## config.mk

```make
export PLATFORM = ihp-sg13g2
export DESIGN_NAME = stage_4_mem
export DESIGN_NICKNAME = d
export VERILOG_FILES = /design/src/rtl/stage_4_mem.sv
export SDC_FILE = /design/constraint.sdc
export NUM_CORES = 1
export LEC_CHECK = 0
export ABC_CLOCK_PERIOD_IN_PS = 3300
export BUFFER_PORTS_ARGS = -buffer_cell sg13g2_buf_4
export CAP_MARGIN = 15
export CORE_ASPECT_RATIO = 1.5
export CORE_MARGIN = 20
export CORE_UTILIZATION = 55
export DETAILED_ROUTE_END_ITERATION = 8
export GPL_TIMING_DRIVEN = 0
export PLACE_DENSITY_LB_ADDON = 0.25
export SYNTH_ARGS = -nofsm -noshare
export SYNTH_HDL_FRONTEND = slang
export SYNTH_SLANG_ARGS = --single-unit
export TNS_END_PERCENT = 1
```

## constraint.sdc

```tcl
create_clock -name cpu_clk -period 3.3 [get_ports cpu_clk]
set_input_delay 0.495 -clock cpu_clk [delete_from_list [all_inputs] [get_ports cpu_clk]]
set_output_delay 0.495 -clock cpu_clk [all_outputs]
set_load 0.05 [all_outputs]
```

## src/rtl/stage_4_mem.sv

```systemverilog
// Memory-access stage and MEM/WB pipeline register: issues data-bus loads/stores,
// aligns and extends load data, stalls upstream while a bus access is outstanding.
module stage_4_mem #(
    parameter int unsigned TIMEOUT = 64
) (
    input  logic        cpu_clk,
    input  logic        reset_n,
    input  logic        enb_4,
    input  logic [31:0] ALU_OUT_rg3,
    input  logic [31:0] data_R2_rg3,
    input  logic        RWBEn_rg3,
    input  logic        MEMRW_rg3,
    input  logic [2:0]  func_3_rg3,
    input  logic [4:0]  rd_rg3,
    input  logic [1:0]  WBSel_rg3,
    input  logic [31:0] count_rg3,
    input  logic [31:0] instt3,
    output logic        dbus_valid,
    output logic        dbus_we,
    output logic [31:0] dbus_addr,
    output logic [31:0] dbus_wdata,
    output logic [3:0]  dbus_be,
    input  logic        dbus_ready,
    input  logic        dbus_rvalid,
    input  logic [31:0] dbus_rdata,
    output logic        stall_mem,
    output logic [31:0] ALU_OUT_rg4,
    output logic [31:0] load_data_rg4,
    output logic [31:0] count_rg4,
    output logic [31:0] instt4,
    output logic [4:0]  rd_rg4,
    output logic [1:0]  WBSel_rg4,
    output logic        RWBEn_rg4,
    output logic        misalign_rg4,
    output logic        bus_err_rg4
);

    localparam int unsigned CNT_W = $clog2(TIMEOUT);

    typedef enum logic [1:0] {IDLE, REQ, RESP} state_t;

    state_t             state, state_nxt;
    logic [CNT_W-1:0]   cnt;
    logic               mem_op, misalign, bad_op, good_op;
    logic               commit, abort, timed_out;
    logic [31:0]        issue_wdata;
    logic [3:0]         issue_be;
    logic               req_we;
    logic [31:0]        req_addr, req_wdata;
    logic [3:0]         req_be;
    logic [2:0]         ld_f3;
    logic [1:0]         ld_lo;
    logic [7:0]         ld_byte;
    logic [15:0]        ld_half;
    logic [31:0]        ld_ext;

    // Operation decode, alignment check and store lane replication
    always_comb begin
        mem_op = enb_4 & (MEMRW_rg3 | (WBSel_rg3 == 2'b10));
        case (func_3_rg3)
            3'b000, 3'b100: misalign = 1'b0;
            3'b001, 3'b101: misalign = ALU_OUT_rg3[0];
            3'b010:         misalign = |ALU_OUT_rg3[1:0];
            default:        misalign = 1'b1;
        endcase
        bad_op  = mem_op & misalign;
        good_op = mem_op & ~misalign;

        issue_be    = 4'b1111;
        issue_wdata = data_R2_rg3;
        if (MEMRW_rg3) begin
            case (func_3_rg3[1:0])
                2'b00: begin
                    issue_be    = 4'(4'b0001 << ALU_OUT_rg3[1:0]);
                    issue_wdata = {4{data_R2_rg3[7:0]}};
                end
                2'b01: begin
                    issue_be    = ALU_OUT_rg3[1] ? 4'b1100 : 4'b0011;
                    issue_wdata = {2{data_R2_rg3[15:0]}};
                end
                default: begin
                    issue_be    = 4'b1111;
                    issue_wdata = data_R2_rg3;
                end
            endcase
        end
    end

    always_ff @(posedge cpu_clk) begin
        if (!reset_n) state <= IDLE;
        else          state <= state_nxt;
    end

    // Next state, bus request and stall; IDLE drives straight from the inputs
    always_comb begin
        state_nxt  = state;
        commit     = 1'b0;
        abort      = 1'b0;
        stall_mem  = 1'b0;
        dbus_valid = 1'b0;
        dbus_we    = req_we;
        dbus_addr  = req_addr;
        dbus_wdata = req_wdata;
        dbus_be    = req_be;
        timed_out  = (cnt == CNT_W'(TIMEOUT - 1));
        case (state)
            IDLE: begin
                dbus_we    = MEMRW_rg3;
                dbus_addr  = {ALU_OUT_rg3[31:2], 2'b00};
                dbus_wdata = issue_wdata;
                dbus_be    = issue_be;
                if (good_op) begin
                    dbus_valid = 1'b1;
                    if (dbus_ready && MEMRW_rg3) begin
                        commit = 1'b1;
                    end else begin
                        state_nxt = dbus_ready ? RESP : REQ;
                        stall_mem = 1'b1;
                    end
                end
            end
            REQ: begin
                dbus_valid = 1'b1;
                stall_mem  = 1'b1;
                if (dbus_ready) begin
                    if (req_we) begin
                        state_nxt = IDLE;
                        commit    = 1'b1;
                        stall_mem = 1'b0;
                    end else begin
                        state_nxt = RESP;
                    end
                end else if (timed_out) begin
                    state_nxt = IDLE;
                    commit    = 1'b1;
                    abort     = 1'b1;
                    stall_mem = 1'b0;
                end
            end
            RESP: begin
                stall_mem = 1'b1;
                if (dbus_rvalid || timed_out) begin
                    state_nxt = IDLE;
                    commit    = 1'b1;
                    abort     = ~dbus_rvalid;
                    stall_mem = 1'b0;
                end
            end
            default: state_nxt = IDLE;
        endcase
        if (!reset_n) begin
            state_nxt  = IDLE;
            commit     = 1'b0;
            abort      = 1'b0;
            stall_mem  = 1'b0;
            dbus_valid = 1'b0;
        end
    end

    // Timeout counter: restarts on every state change, counts while waiting
    always_ff @(posedge cpu_clk) begin
        if (!reset_n || state_nxt != state || state_nxt == IDLE) cnt <= '0;
        else                                                     cnt <= cnt + CNT_W'(1);
    end

    // Request and load-format capture when leaving IDLE
    always_ff @(posedge cpu_clk) begin
        if (!reset_n) begin
            req_we    <= 1'b0;
            req_addr  <= '0;
            req_wdata <= '0;
            req_be    <= '0;
            ld_f3     <= '0;
            ld_lo     <= '0;
        end else if (state == IDLE && state_nxt != IDLE) begin
            req_we    <= MEMRW_rg3;
            req_addr  <= {ALU_OUT_rg3[31:2], 2'b00};
            req_wdata <= issue_wdata;
            req_be    <= issue_be;
            ld_f3     <= func_3_rg3;
            ld_lo     <= ALU_OUT_rg3[1:0];
        end
    end

    // Load lane select and sign/zero extension
    always_comb begin
        case (ld_lo)
            2'd0:    ld_byte = dbus_rdata[7:0];
            2'd1:    ld_byte = dbus_rdata[15:8];
            2'd2:    ld_byte = dbus_rdata[23:16];
            default: ld_byte = dbus_rdata[31:24];
        endcase
        ld_half = ld_lo[1] ? dbus_rdata[31:16] : dbus_rdata[15:0];
        case (ld_f3)
            3'b000:  ld_ext = {{24{ld_byte[7]}}, ld_byte};
            3'b001:  ld_ext = {{16{ld_half[15]}}, ld_half};
            3'b100:  ld_ext = {24'd0, ld_byte};
            3'b101:  ld_ext = {16'd0, ld_half};
            default: ld_ext = dbus_rdata;
        endcase
    end

    // MEM/WB register; stalls and disabled cycles insert a bubble carrying the PC
    always_ff @(posedge cpu_clk) begin
        if (!reset_n) begin
            ALU_OUT_rg4   <= '0;
            load_data_rg4 <= '0;
            count_rg4     <= '0;
            instt4        <= '0;
            rd_rg4        <= '0;
            WBSel_rg4     <= '0;
            RWBEn_rg4     <= 1'b0;
            misalign_rg4  <= 1'b0;
            bus_err_rg4   <= 1'b0;
        end else if (stall_mem || (!commit && !enb_4)) begin
            ALU_OUT_rg4   <= '0;
            load_data_rg4 <= '0;
            count_rg4     <= count_rg3;
            instt4        <= '0;
            rd_rg4        <= '0;
            WBSel_rg4     <= '0;
            RWBEn_rg4     <= 1'b0;
            misalign_rg4  <= 1'b0;
            bus_err_rg4   <= 1'b0;
        end else begin
            ALU_OUT_rg4   <= ALU_OUT_rg3;
            load_data_rg4 <= (commit && !abort && state == RESP) ? ld_ext : 32'd0;
            count_rg4     <= count_rg3;
            instt4        <= instt3;
            rd_rg4        <= rd_rg3;
            WBSel_rg4     <= WBSel_rg3;
            RWBEn_rg4     <= RWBEn_rg3 & ~abort & ~(bad_op & ~commit);
            misalign_rg4  <= bad_op & ~commit;
            bus_err_rg4   <= abort;
        end
    end

endmodule

```

## ihp-sg13g2_excerpts/config.mk

```make
# Some lines of ihp-sg13g2/config.mk
# The design's config.mk overrides what is set with ?=.
export DONT_USE_CELLS += \
sg13g2_lgcp_1 \
sg13g2_sighold \
sg13g2_slgcp_1 \
sg13g2_dfrbp_2
export CORE_MARGIN ?= 17.5
export PLACE_DENSITY ?= 0.65
export MIN_ROUTING_LAYER    ?= Metal2
export MAX_ROUTING_LAYER    ?= Metal5
```

## ihp-sg13g2_excerpts/tech.lef

```lef
# Some lines of ihp-sg13g2/lef/sg13g2_tech.lef
LAYER Metal2
  TYPE ROUTING ;
  DIRECTION VERTICAL ;
  PITCH 0.48 ;
  WIDTH 0.20 ;
END Metal2
LAYER Metal3
  TYPE ROUTING ;
  DIRECTION HORIZONTAL ;
  PITCH 0.42 ;
  WIDTH 0.20 ;
END Metal3
LAYER Metal4
  TYPE ROUTING ;
  DIRECTION VERTICAL ;
  PITCH 0.48 ;
  WIDTH 0.20 ;
END Metal4
LAYER Metal5
  TYPE ROUTING ;
  DIRECTION HORIZONTAL ;
  PITCH 0.42 ;
  WIDTH 0.20 ;
END Metal5
# Some lines of ihp-sg13g2/lef/sg13g2_stdcell.lef
SITE CoreSite
  CLASS CORE ;
  SIZE 0.48 BY 3.78 ;
END CoreSite
```

## ihp-sg13g2_excerpts/setRC.tcl

```tcl
# Some lines of ihp-sg13g2/setRC.tcl
# kohm/um and pF/um, for estimates until the routed wires are extracted.
set_layer_rc -layer Metal2 -resistance 2.53519E-03 -capacitance 1.69121E-04
set_layer_rc -layer Metal3 -resistance 1.54329E-03 -capacitance 1.82832E-04
set_layer_rc -layer Metal4 -resistance 6.31424E-04 -capacitance 1.66454E-04
set_layer_rc -layer Metal5 -resistance 6.84051E-04 -capacitance 8.57431E-05
set_wire_rc -signal -resistance 2.07259E-03 -capacitance 1.73072E-04
set_wire_rc -clock -resistance 2.48603E-03 -capacitance 1.44812E-04
```

## ihp-sg13g2_excerpts/cells.lib

```liberty
/* An excerpt, not the whole library; the values are those that the flow read. Cells: for some kinds
   of gate, the type with the most instances after synthesis of run 1. It also covers part of the
   worst setup path after synthesis of run 1. Delay tables are given for some arcs of that path. Of
   an arc's conditions, only those that set its delay on the path are kept. Everything else is left
   out. */
/* ihp-sg13g2/lib/sg13g2_stdcell_typ_1p20V_25C.lib */
library (sg13g2_stdcell_typ_1p20V_25C) {
  delay_model : table_lookup;
  capacitive_load_unit (1,pf);
  leakage_power_unit : "1pW";
  time_unit : "1ns";
  voltage_unit : "1V";
  nom_temperature : 25;
  nom_voltage : 1.2;
  operating_conditions (sg13g2_stdcell_typ_1p20V_25C) {
    process : 1;
    temperature : 25;
    voltage : 1.2;
  }
  lu_table_template (TIMING_DELAY_7x7ds1) {
    variable_1 : input_net_transition;
    variable_2 : total_output_net_capacitance;
  }
  cell (sg13g2_a21oi_1) {
    area : 9.072;
    cell_leakage_power : 114.477;
    pin (Y) {
      direction : "output";
      function : "!((A1*A2)+B1)";
      max_capacitance : 0.3;
    }
    pin (A1) {
      direction : "input";
      capacitance : 0.00301392;
    }
    pin (A2) {
      direction : "input";
      capacitance : 0.00304949;
    }
    pin (B1) {
      direction : "input";
      capacitance : 0.00287829;
    }
  }
  cell (sg13g2_a221oi_1) {
    area : 14.5152;
    pin (Y) {
      direction : "output";
      function : "!((A1*A2)+(B1*B2)+C1)";
      max_capacitance : 0.3;
      timing () {
        related_pin : "A2";
        timing_sense : negative_unate;
        timing_type : combinational;
        when : "(A1 * B1 * !B2 * !C1)";
        cell_rise (TIMING_DELAY_7x7ds1) {
          index_1 ("0.0186, 0.0966, 0.174, 0.3294, 0.6408, 1.263, 2.5074");
          index_2 ("0.001, 0.0234, 0.039, 0.0648, 0.108, 0.18, 0.3");
          values ( \
            "0.118621, 0.318279, 0.455509, 0.682144, 1.06126, 1.69295, 2.74547", \
            "0.148888, 0.349803, 0.48724, 0.714417, 1.09371, 1.72585, 2.77782", \
            "0.16945, 0.373222, 0.510878, 0.738071, 1.11769, 1.74922, 2.80309", \
            "0.200227, 0.415539, 0.554807, 0.782205, 1.16219, 1.79458, 2.84683", \
            "0.241427, 0.486626, 0.633852, 0.867223, 1.24912, 1.88153, 2.93511", \
            "0.2868, 0.592015, 0.759565, 1.01333, 1.41199, 2.05194, 3.10514", \
            "0.339234, 0.742133, 0.949066, 1.24206, 1.68704, 2.36914, 3.44898" \
          );
        }
      }
    }
    pin (A1) {
      direction : "input";
      capacitance : 0.00296655;
    }
    pin (A2) {
      direction : "input";
      capacitance : 0.00300247;
    }
    pin (B1) {
      direction : "input";
      capacitance : 0.00292453;
    }
    pin (B2) {
      direction : "input";
      capacitance : 0.00302059;
    }
    pin (C1) {
      direction : "input";
      capacitance : 0.0028559;
    }
  }
  cell (sg13g2_and2_1) {
    area : 9.072;
    cell_leakage_power : 137.61;
    pin (X) {
      direction : "output";
      function : "(A*B)";
      max_capacitance : 0.3;
    }
    pin (A) {
      direction : "input";
      capacitance : 0.00254256;
    }
    pin (B) {
      direction : "input";
      capacitance : 0.00253612;
    }
  }
  cell (sg13g2_dfrbpq_1) {
    area : 48.9888;
    cell_leakage_power : 510.516;
    pin (Q) {
      direction : "output";
      function : "IQ";
      max_capacitance : 0.3;
    }
    pin (CLK) {
      direction : "input";
      capacitance : 0.00276968;
    }
    pin (D) {
      direction : "input";
      capacitance : 0.00141962;
    }
    pin (RESET_B) {
      direction : "input";
      capacitance : 0.00508666;
    }
    ff (IQ,IQN) {
      clear : "RESET_B'";
      clocked_on : "CLK";
      next_state : "D";
    }
  }
  cell (sg13g2_mux2_1) {
    area : 18.144;
    cell_leakage_power : 246.339;
    pin (X) {
      direction : "output";
      function : "(!S*A0)+(S*A1)";
      max_capacitance : 0.3;
    }
    pin (A0) {
      direction : "input";
      capacitance : 0.00278055;
    }
    pin (A1) {
      direction : "input";
      capacitance : 0.00288461;
    }
    pin (S) {
      direction : "input";
      capacitance : 0.00505031;
    }
  }
  cell (sg13g2_or4_1) {
    area : 14.5152;
    pin (X) {
      direction : "output";
      function : "(A+B+C+D)";
      max_capacitance : 0.3;
      timing () {
        related_pin : "A";
        timing_sense : positive_unate;
        timing_type : combinational;
        cell_fall (TIMING_DELAY_7x7ds1) {
          index_1 ("0.0186, 0.0966, 0.174, 0.3294, 0.6408, 1.263, 2.5074");
          index_2 ("0.001, 0.0234, 0.039, 0.0648, 0.108, 0.18, 0.3");
          values ( \
            "0.186325, 0.273292, 0.314355, 0.376627, 0.47518, 0.635858, 0.90263", \
            "0.21251, 0.299456, 0.341238, 0.403, 0.501472, 0.662333, 0.928837", \
            "0.231399, 0.318971, 0.360401, 0.422785, 0.520952, 0.681753, 0.948369", \
            "0.259576, 0.349301, 0.391453, 0.454151, 0.552887, 0.713769, 0.980452", \
            "0.297874, 0.392412, 0.436033, 0.500334, 0.599201, 0.760749, 1.0277", \
            "0.342544, 0.448359, 0.494647, 0.560988, 0.661532, 0.823234, 1.09098", \
            "0.390952, 0.517973, 0.570618, 0.642783, 0.748923, 0.912335, 1.18113" \
          );
        }
      }
    }
    pin (A) {
      direction : "input";
      capacitance : 0.00258785;
    }
    pin (B) {
      direction : "input";
      capacitance : 0.00249715;
    }
    pin (C) {
      direction : "input";
      capacitance : 0.00246439;
    }
    pin (D) {
      direction : "input";
      capacitance : 0.00238229;
    }
  }
}
```

; The excerpt's cells in the synthesized netlist of run 1
[synth_cells_by_type]
columns = lib_cell, n, area_um2
row1 = dfrbpq_1, 218, 10679.6
row2 = and2_1, 125, 1134.0
row3 = mux2_1, 105, 1905.1
row4 = a21oi_1, 104, 943.5
row5 = a221oi_1, 12, 174.2
row6 = or4_1, 1, 14.5
row7 = types not in the excerpt (29), 376, 3483.6
row8 = total, 941, 18334.5

; Cell delays on the worst setup path before layout of run 1
; OpenSTA, ideal clock, no wires.
[synth_launch]
path_kind = input to output
port_arrival_ns = 0.4950
[synth_arcs]
columns = lib_cell, pins, edge_in_out, input_transition_ns, fanout, load_pF, cell_delay_ns
row1 = or4_1, A->X, fall->fall, 0.0000, 3, 0.0088, 0.2104
row2 = a221oi_1, A2->Y, fall->rise, 0.0606, 1, 0.0030, 0.1524
row3 = a21oi_1, B1->Y, rise->fall, 0.1071, 3, 0.0092, 0.0746
row4 = inv_1, A->Y, fall->rise, 0.0750, 3, 0.0559, 0.2069
row5 = a221oi_1, A1->Y, rise->fall, 0.2330, 2, 0.0057, 0.1524
row6 = inv_1, A->Y, fall->rise, 0.1181, 1, 0.0500, 0.2141
[synth_path_end]
t_arrival_ns = 1.5058
required_time_ns = 2.8050
slack_ns = 1.2992

==> reports/results.ini, run 1 <==
[clock_tree]
cts_setup_buffers=0
htreeDepth=2
cts-hold-fix-buffers=0
root_buffer=buf_8
path_clk_slew_ns=0.03
insertion_delay_ns=0.30
cts_tree=done
cts_made_buffers=33
clk_path_buf_depth=3
clock-sinks=218
postCtsResizedCells=0

[synthesis]
synth_top_area_frac=0.582
yosysSeqAreaShare=0.582
synth_top_area_cell=dfrbpq_1
ys_warn_count=1
syn_area_um2=18300
postSynthCellCount=941
synth_area_leaders=dfrbpq_1, mux2_1, and2_1, a21oi_1, o21ai_1
ys_types=35
avgSynthCellArea_um2=19.5
yosys_register_bits=218

[placement]
placedInstanceArea_um2=25900
place_ws_ns=0.807
gp_congestion=0.616
hpwl_mm=44.1
port_buffers=380

[global_route]
antenna_found_initial=0
grt_start_max_net_pins=9
grt_pass1_wl_mm=80.4
grt_util_all_layers=0.147
grt_pass1_vias=9367
overflow=0

[pwr]
p_leak_nw=586
vdd_drop_max_v=0.00356
internal_power_w=0.00546
comb_power_share=0.134
power_frac_clock=0.318
p_switching_w=0.00134
power_w=0.00679
seqPwrFrac=0.548
p_sw_frac=0.197
cellPowerDensity_nw_per_um2=248

[die]
core_um2=32600
initial_core_util=0.562
die_y_um=264
die_w_um=189
ios=386
rows=58
die_area_um2=49800
nWellTaps=0

[cells_and_area]
final_cell_mix=buf_4, dfrbpq_1, tiehi, buf_1, and2_1
final_common_cell=buf_4
design_area_um2=27400
area_delta_synth_final_pct=49.2
nets=1819
drive_gt1_frac=0.273
antenna_cells=0

[worst_setup_path]
slowest_delay_ns=0.35
crit_path_end_kind=output port
start_kind=register
cp_cell_sequence=buf_4 > nor2_1 > buf_4 > buf_1 > buf_1 > buf_1 > buf_1 > mux2_1 > buf_4
critPathKind=reg2out
cp_max_fo=8
critical_path.slowest_cell=buf_1
cp.required_ns=2.80
path_common_cell=buf_1
cp_data_arrival_time_ns=2.04

[sta]
hold_ws_ns=0.296
finalCriticalPeriod_ns=2.53
drv_slew=0
setup_violations=0
rsz0062_at_grt=false
period_share=0.767
fin_ws_ns=0.768
fmax_mhz=395
setup_tns_ns=0
finalClockSkew_ns=0.00829
relSlewSlack=0.850
drv_fanout=0
worst_pin_slew_ns=0.377
hold_viol=0

[run_status]
status=finished clean

[min_path]
hold_path.class=reg2reg

[route]
routed_wl_mm=56.0
vias_per_cell=5.75
route.detailed.drc=0
wl_per_cell_um=34.1
drtIter0Drc=812
ant_nets=0
vias=9436
firstDrtPassIters=5

[job]
max_cap_viol_count=0

## power groups by stage
| stage | clock network, W | registers (W) | logic, W |
|---|---|---|---|
| after floorplan | 0 | 0.00385 | 0.000390 |
| after global placement | 0 | 0.00375 | 0.000846 |
| after detailed placement | 0 | 0.00375 | 0.000885 |
| after CTS | 0.00215 | 0.00372 | 0.000898 |
| after global routing | 0.00223 | 0.00373 | 0.000961 |
| final | 0.00216 | 0.00372 | 0.000911 |
## area by class of cell
cell class,instances,area [um^2]
plain buffers,87,933
repair buffers,448,6010
clock buffers,34,1430
tie cells,220,1600
fillers,1127,5260
inverters,10,54.4
flip-flops and latches,218,10700
multi-input cells,624,6650
## stage by stage
stage | utilization | std cells
final | 0.839 | 1641
after global routing | 0.839 | 1641
after CTS | 0.839 | 1641
after detailed placement | 0.795 | 1607
after global placement | 0.780 | 1539
after floorplan | - | 1159
## per-layer routing
metal | GRT usage | vias to the layer above | routed length, um
Metal3 | 0.200 | 378 | 22700
Metal4 | 0.00557 | 2 | 2780
Metal5 | 0 | - | 2
Metal2 | 0.407 | 4465 | 30500
Metal1 | - | 4591 | -
## cell families (layout without fill, tap and decap cells)
kind of cell,Yosys count,in the layout,share of synthesized area
AO/OA/AOI/OAI,191,191,0.0991
XOR/XNOR,5,5,0.00396
buffers and inverters,97,579,0.0538
flip-flops,218,218,0.582
multiplexers,105,105,0.104
other,2,220,0.000792
AND/OR/NAND/NOR,323,323,0.156
## final timing paths
kind	start	endpoint	slack, ns	cells past startpoint
max	state[0]	dbus_be[1]	0.77	9
min	req_we	req_we	0.30	2
max reg2reg	cnt[1]	req_wdata[2]	1.15	10
min reg2reg	req_we	req_we	0.30	2
## critical path: cells and delay by family, from the launching register on
family                 cells  cell delay, ns
multiplexers               1            0.25
buffers and inverters      7            1.25
flip-flops                 1            0.17
AND/OR/NAND/NOR            1            0.07
## sequential cells by signal, summed over array words and instances (netlist names), 5 cells and up
| register | flops |
|---|---|
| cnt | 6 |
| count_rg4 | 32 |
| ALU_OUT_rg4 | 32 |
| instt4 | 32 |
| load_data_rg4 | 32 |
| rd_rg4 | 5 |
| req_addr | 30 |
| req_wdata | 32 |
## synth_stat cells
| cell type | n |
|---|---|
| nand4_1 | 4 |
| and2_1 | 125 |
| tielo | 1 |
| a22oi_1 | 1 |
| mux2_1 | 105 |
| buf_1 | 59 |
| nand3_1 | 55 |
| or4_2 | 2 |
| a21oi_1 | 104 |
| nand2_1 | 34 |
| and3_1 | 3 |
| nand2b_1 | 6 |
| a221oi_1 | 12 |
| inv_1 | 10 |
| or2_2 | 1 |
| nand3b_1 | 2 |
| buf_2 | 7 |
| tiehi | 1 |
| nor4_1 | 1 |
| a21oi_2 | 1 |
| dfrbpq_1 | 218 |
| nor2_2 | 1 |
| o21ai_1 | 70 |
| and4_1 | 1 |
| a21o_1 | 3 |
| nor4_2 | 1 |
| buf_8 | 15 |
| nor2b_1 | 21 |
| nor2_1 | 43 |
| or2_1 | 2 |
| xnor2_1 | 2 |
| buf_4 | 6 |
| or4_1 | 1 |
| nor3_1 | 20 |
| xor2_1 | 3 |
Power figures use the tool's default switching activity.
==> inputs of run 2 (changes only) <==
--- a/config.mk
+++ b/config.mk
@@ -5,12 +5,12 @@
 export SDC_FILE = /design/constraint.sdc
 export NUM_CORES = 1
 export LEC_CHECK = 0
-export ABC_CLOCK_PERIOD_IN_PS = 3300
+export ABC_CLOCK_PERIOD_IN_PS = 2100
 export BUFFER_PORTS_ARGS = -buffer_cell sg13g2_buf_4
 export CAP_MARGIN = 15
 export CORE_ASPECT_RATIO = 1.5
 export CORE_MARGIN = 20
-export CORE_UTILIZATION = 55
+export CORE_UTILIZATION = 46
 export DETAILED_ROUTE_END_ITERATION = 8
 export GPL_TIMING_DRIVEN = 0
 export PLACE_DENSITY_LB_ADDON = 0.25
==> constraint.sdc (replaced) <==
create_clock -name cpu_clk -period 2.1 [get_ports cpu_clk]
set_input_delay 0.315 -clock cpu_clk [delete_from_list [all_inputs] [get_ports cpu_clk]]
set_output_delay 0.315 -clock cpu_clk [all_outputs]
set_load 0.05 [all_outputs]
==> reports/results.ini, run 2 (synthesis results as in run 1) <==
[run_status]
status=finished clean

[cells_and_area]
fillCellCount=1775
drive_gt1_frac=0.283
multi_input_area_um2=6650
nets=1819
final_cell_mix=buf_4, dfrbpq_1, tiehi, and2_1, buf_1
final_common_cell=buf_4
instances_no_fill=1641
seqCellArea_um2=10700
area_delta_synth_final_pct=49.8
antenna_cells=0

[sta]
relSlewSlack=0.891
worst_pin_slew_ns=0.273
hold_viol=0
rsz0062_at_grt=false
finalClockSkew_ns=0.00913
setup_tns_ns=0
finalCriticalPeriod_ns=1.98
setup_violations=0
drv_fanout=0
fmax_mhz=504
hold_ws_ns=0.163
period_share=0.944
drv_slew=0

[route]
route.detailed.drc=0
routed_wl_mm=52.3
dr_wl_metal3_mm=22.5
vias=9029
wl_per_cell_um=31.9
drtIter0Drc=537
firstDrtPassIters=5
wl_metal2_mm=27.8
route.metal4.wl_mm=1.97
vias_per_cell=5.50
ant_nets=0

[pwr]
vdd_drop_max_v=0.00738
seqPwrFrac=0.551
cellPowerDensity_nw_per_um2=387
power_frac_clock=0.316
comb_power_share=0.133
internal_power_w=0.00858
p_switching_w=0.00203
p_leak_nw=937
p_sw_frac=0.191

[clock_tree]
insertion_delay_ns=0.30
cts_made_buffers=33
htreeDepth=2
clk_path_buf_depth=3
clock-sinks=218
path_clk_slew_ns=0.03
cts_tree=done
root_buffer=buf_8
cts-hold-fix-buffers=0

[placement]
hpwl_mm=43.3
gp_congestion=0.606
dp_cells=1607
port_buffers=380

[worst_setup_path]
crit_path_end_kind=output port
start_kind=input port
critPathKind=in2out
cp.required_ns=1.78
cp_max_fo=8
cp_data_arrival_time_ns=1.67

[die]
ios=386
rows=63
die_w_um=203
die_y_um=285
initial_core_util=0.473
core_um2=38800
nWellTaps=0
die_area_um2=57800

[global_route]
grt_pass1_wl_mm=75.1
grt_util_all_layers=0.117
overflow=0
grt_start_max_net_pins=9
antenna_found_initial=0
grt_pass1_vias=9143

[job]
max_cap_viol_count=0

[min_path]
hold_path.class=in2reg

[run 2: cell types whose count changed in the layout (fill, tap and decap cells not counted)]
cell	delta
buf_8	+2
buf_2	+6
buf_1	-16
buf_4	+8
[run 2: worst max-delay path, stage by stage]
cell and delay, ns:
buf_4 0.08, nand2b_1 0.08, buf_1 0.12, buf_1 0.26
buf_1 0.17, buf_1 0.20, nand2_1 0.09, o21ai_1 0.08
mux2_1 0.14, buf_4 0.13
[run 2: final cells by class]
cell class	instances	area share
buffer	87	0.0346
tie	220	0.0581
sequential	218	0.389
multi-input combinational	624	0.242
timing repair buffer	448	0.222
clock buffer	34	0.0522
inverter	10	0.00198
[run 2: path summary, 6_finish.rpt]
check	from	endpoint	slack (ns)	depth (start not counted)
hold / removal	count_rg3[0]	count_rg4[0]	0.16	2
setup / recovery	func_3_rg3[1]	dbus_wdata[30]	0.12	10
setup reg to reg	cnt[1]	req_wdata[6]	0.17	10
hold reg to reg	req_wdata[17]	req_wdata[17]	0.29	2
[run 2: layer usage]
layer,GRT usage,vias up,share of wire
Metal1,-,4584,-
Metal2,0.306,4156,0.53
Metal3,0.176,285,0.43
Metal4,0.00297,4,0.038
Metal5,0,-,0.00029
[run 2: what timing repair did]
item | CTS | global route
resized for setup | 11 | 17
cloned | 0 | 0
endpoints found under the setup margin | 70 | 64
setup buffers | 0 | 0
[run 2: stage by stage]
step | total power (W) | worst slack [ns] | util | area, um^2
after detailed placement | 0.00729 | -0.180 | 0.669 | 25900
after CTS | 0.0106 | 0.00114 | 0.707 | 27400
final | 0.0106 | 0.117 | 0.709 | 27500
after floorplan | 0.00666 | 0.389 | - | 19900
after global routing | 0.0109 | 0.00332 | 0.709 | 27500
after global placement | 0.00723 | 0.267 | 0.656 | 25400
[run 2: power by group through the flow]
stage	Clock (W)	Sequential, W	Combinational, W
CTS	0.00338	0.00585	0.00140
global route	0.00352	0.00585	0.00150
detailed placement	0	0.00589	0.00139
global placement	0	0.00589	0.00134
finish	0.00335	0.00585	0.00141
floorplan	0	0.00604	0.000613
==> inputs of run 3 (changes only) <==
--- a/config.mk
+++ b/config.mk
@@ -11,6 +11,7 @@
 export CORE_ASPECT_RATIO = 1.5
 export CORE_MARGIN = 20
 export CORE_UTILIZATION = 46
+export CTS_BUF_LIST = sg13g2_buf_16
 export DETAILED_ROUTE_END_ITERATION = 8
 export GPL_TIMING_DRIVEN = 0
 export PLACE_DENSITY_LB_ADDON = 0.25
==> constraint.sdc (replaced) <==
create_clock -name cpu_clk -period 2.1 [get_ports cpu_clk]
set_input_delay 0.315 -clock cpu_clk [delete_from_list [all_inputs] [get_ports cpu_clk]]
set_output_delay 0.315 -clock cpu_clk [all_outputs]
set_load 0.005 [all_outputs]
==> reports/results.ini, run 3 (synthesis results as in run 1) <==
[placement]
dp_cells=1607
place_ws_ns=-0.180
gp_congestion=0.606
hpwl_mm=43.3
port_buffers=380

[route]
routed_wl_mm=52.4
ant_nets=0
vias=9035
route.detailed.drc=0
wl_per_cell_um=31.9
vias_per_cell=5.51
wl_metal2_mm=28.0
route.metal4.wl_mm=1.92
dr_wl_metal3_mm=22.5
firstDrtPassIters=5
drtIter0Drc=560

[global_route]
grt_start_max_net_pins=9
grt_pass1_vias=9145
grt_pass1_wl_mm=75.1
grt_util_all_layers=0.117
antenna_found_initial=0
overflow=0

[sta]
rsz0062_at_grt=false
finalClockSkew_ns=0.00626
drv_fanout=0
fin_ws_ns=0.145
worst_pin_slew_ns=0.294
setup_tns_ns=0
hold_viol=0
relSlewSlack=0.883
drv_slew=0
hold_ws_ns=0.214
period_share=0.931
setup_violations=0
fmax_mhz=512
finalCriticalPeriod_ns=1.95

[clock_tree]
cts-hold-fix-buffers=0
cts_tree=done
path_clk_slew_ns=0.02
htreeDepth=2
clock-sinks=218
clk_path_buf_depth=3
insertion_delay_ns=0.25
root_buffer=buf_16
postCtsResizedCells=10
cts_made_buffers=33
cts_setup_buffers=0

[worst_setup_path]
slowest_delay_ns=0.21
cp.required_ns=1.78
cp_max_fo=8
cp_data_arrival_time_ns=1.64
critPathKind=reg2out
start_kind=register
crit_path_end_kind=output port
r2r_slack_ns=0.16
cp_cell_sequence=buf_2 > nor2_1 > buf_4 > buf_1 > buf_2 > buf_1 > buf_4 > mux2_1 > buf_4
critical_path.slowest_cell=mux2_1
path_common_cell=buf_4

[die]
die_w_um=203
ios=386
core_um2=38800
die_y_um=285
initial_core_util=0.473
die_area_um2=57800
rows=63
nWellTaps=0

[cells_and_area]
antenna_cells=0
drive_gt1_frac=0.280
final_cell_mix=buf_4, dfrbpq_1, tiehi, and2_1, buf_1
fillCellCount=1778
final_common_cell=buf_4
instances_no_fill=1641
utilization=0.710
area_delta_synth_final_pct=50.1
nets=1819

[job]
max_cap_viol_count=0

[pwr]
vdd_drop_max_v=0.00721
cellPowerDensity_nw_per_um2=381
p_leak_nw=934

[run_status]
status=finished clean

[min_path]
hold_path.class=in2reg

==> run 3: worst paths after layout <==
check | from | to | cells past startpoint
setup reg to reg | cnt[1] | req_wdata[6] | 10
setup / recovery | state[1] | dbus_wdata[11] | 9
hold / removal | instt3[2] | instt4[2] | 2
hold reg to reg | req_wdata[17] | req_wdata[17] | 2
==> run 3: routing by layer <==
layer,part of all wire,vias to the layer above,GRT usage
Metal2,0.53,4153,0.305
Metal3,0.43,292,0.176
Metal1,-,4590,-
Metal5,0,-,0
Metal4,0.037,0,0.00297
==> run 3: power by group <==
group / internal, W / switching (W)
Clock: 0.00235 / 0.00121
Combinational: 0.000590 / 0.000482
Sequential: 0.00581 / 0.0000384
==> run 3: layout make-up <==
| type | instances | area [um^2] | area share |
|---|---|---|---|
| Multi-Input combinational cell | 624 | 6650 | 0.242 |
| Tie cell | 220 | 1600 | 0.0580 |
| Buffer | 87 | 936 | 0.0340 |
| Clock buffer | 34 | 1540 | 0.0561 |
| Inverter | 10 | 54.4 | 0.00198 |
| Timing Repair Buffer | 448 | 6050 | 0.220 |
| Sequential cell | 218 | 10700 | 0.388 |
==> run 3: per-stage QoR <==
stage / total power [W] / instance area [um^2]
final: 0.0105 / 27500
after global routing: 0.0107 / 27500
after CTS: 0.0105 / 27500
after detailed placement: 0.00695 / 25900
after global placement: 0.00689 / 25400
after floorplan: 0.00633 / 19900
==> run 3: critical path, delay by kind of cell, from the launching register on <==
| family | cells | cell delay (ns) |
|---|---|---|
| buf+inv | 7 | 0.94 |
| simple gates | 1 | 0.06 |
| flops | 1 | 0.17 |
| mux | 1 | 0.21 |
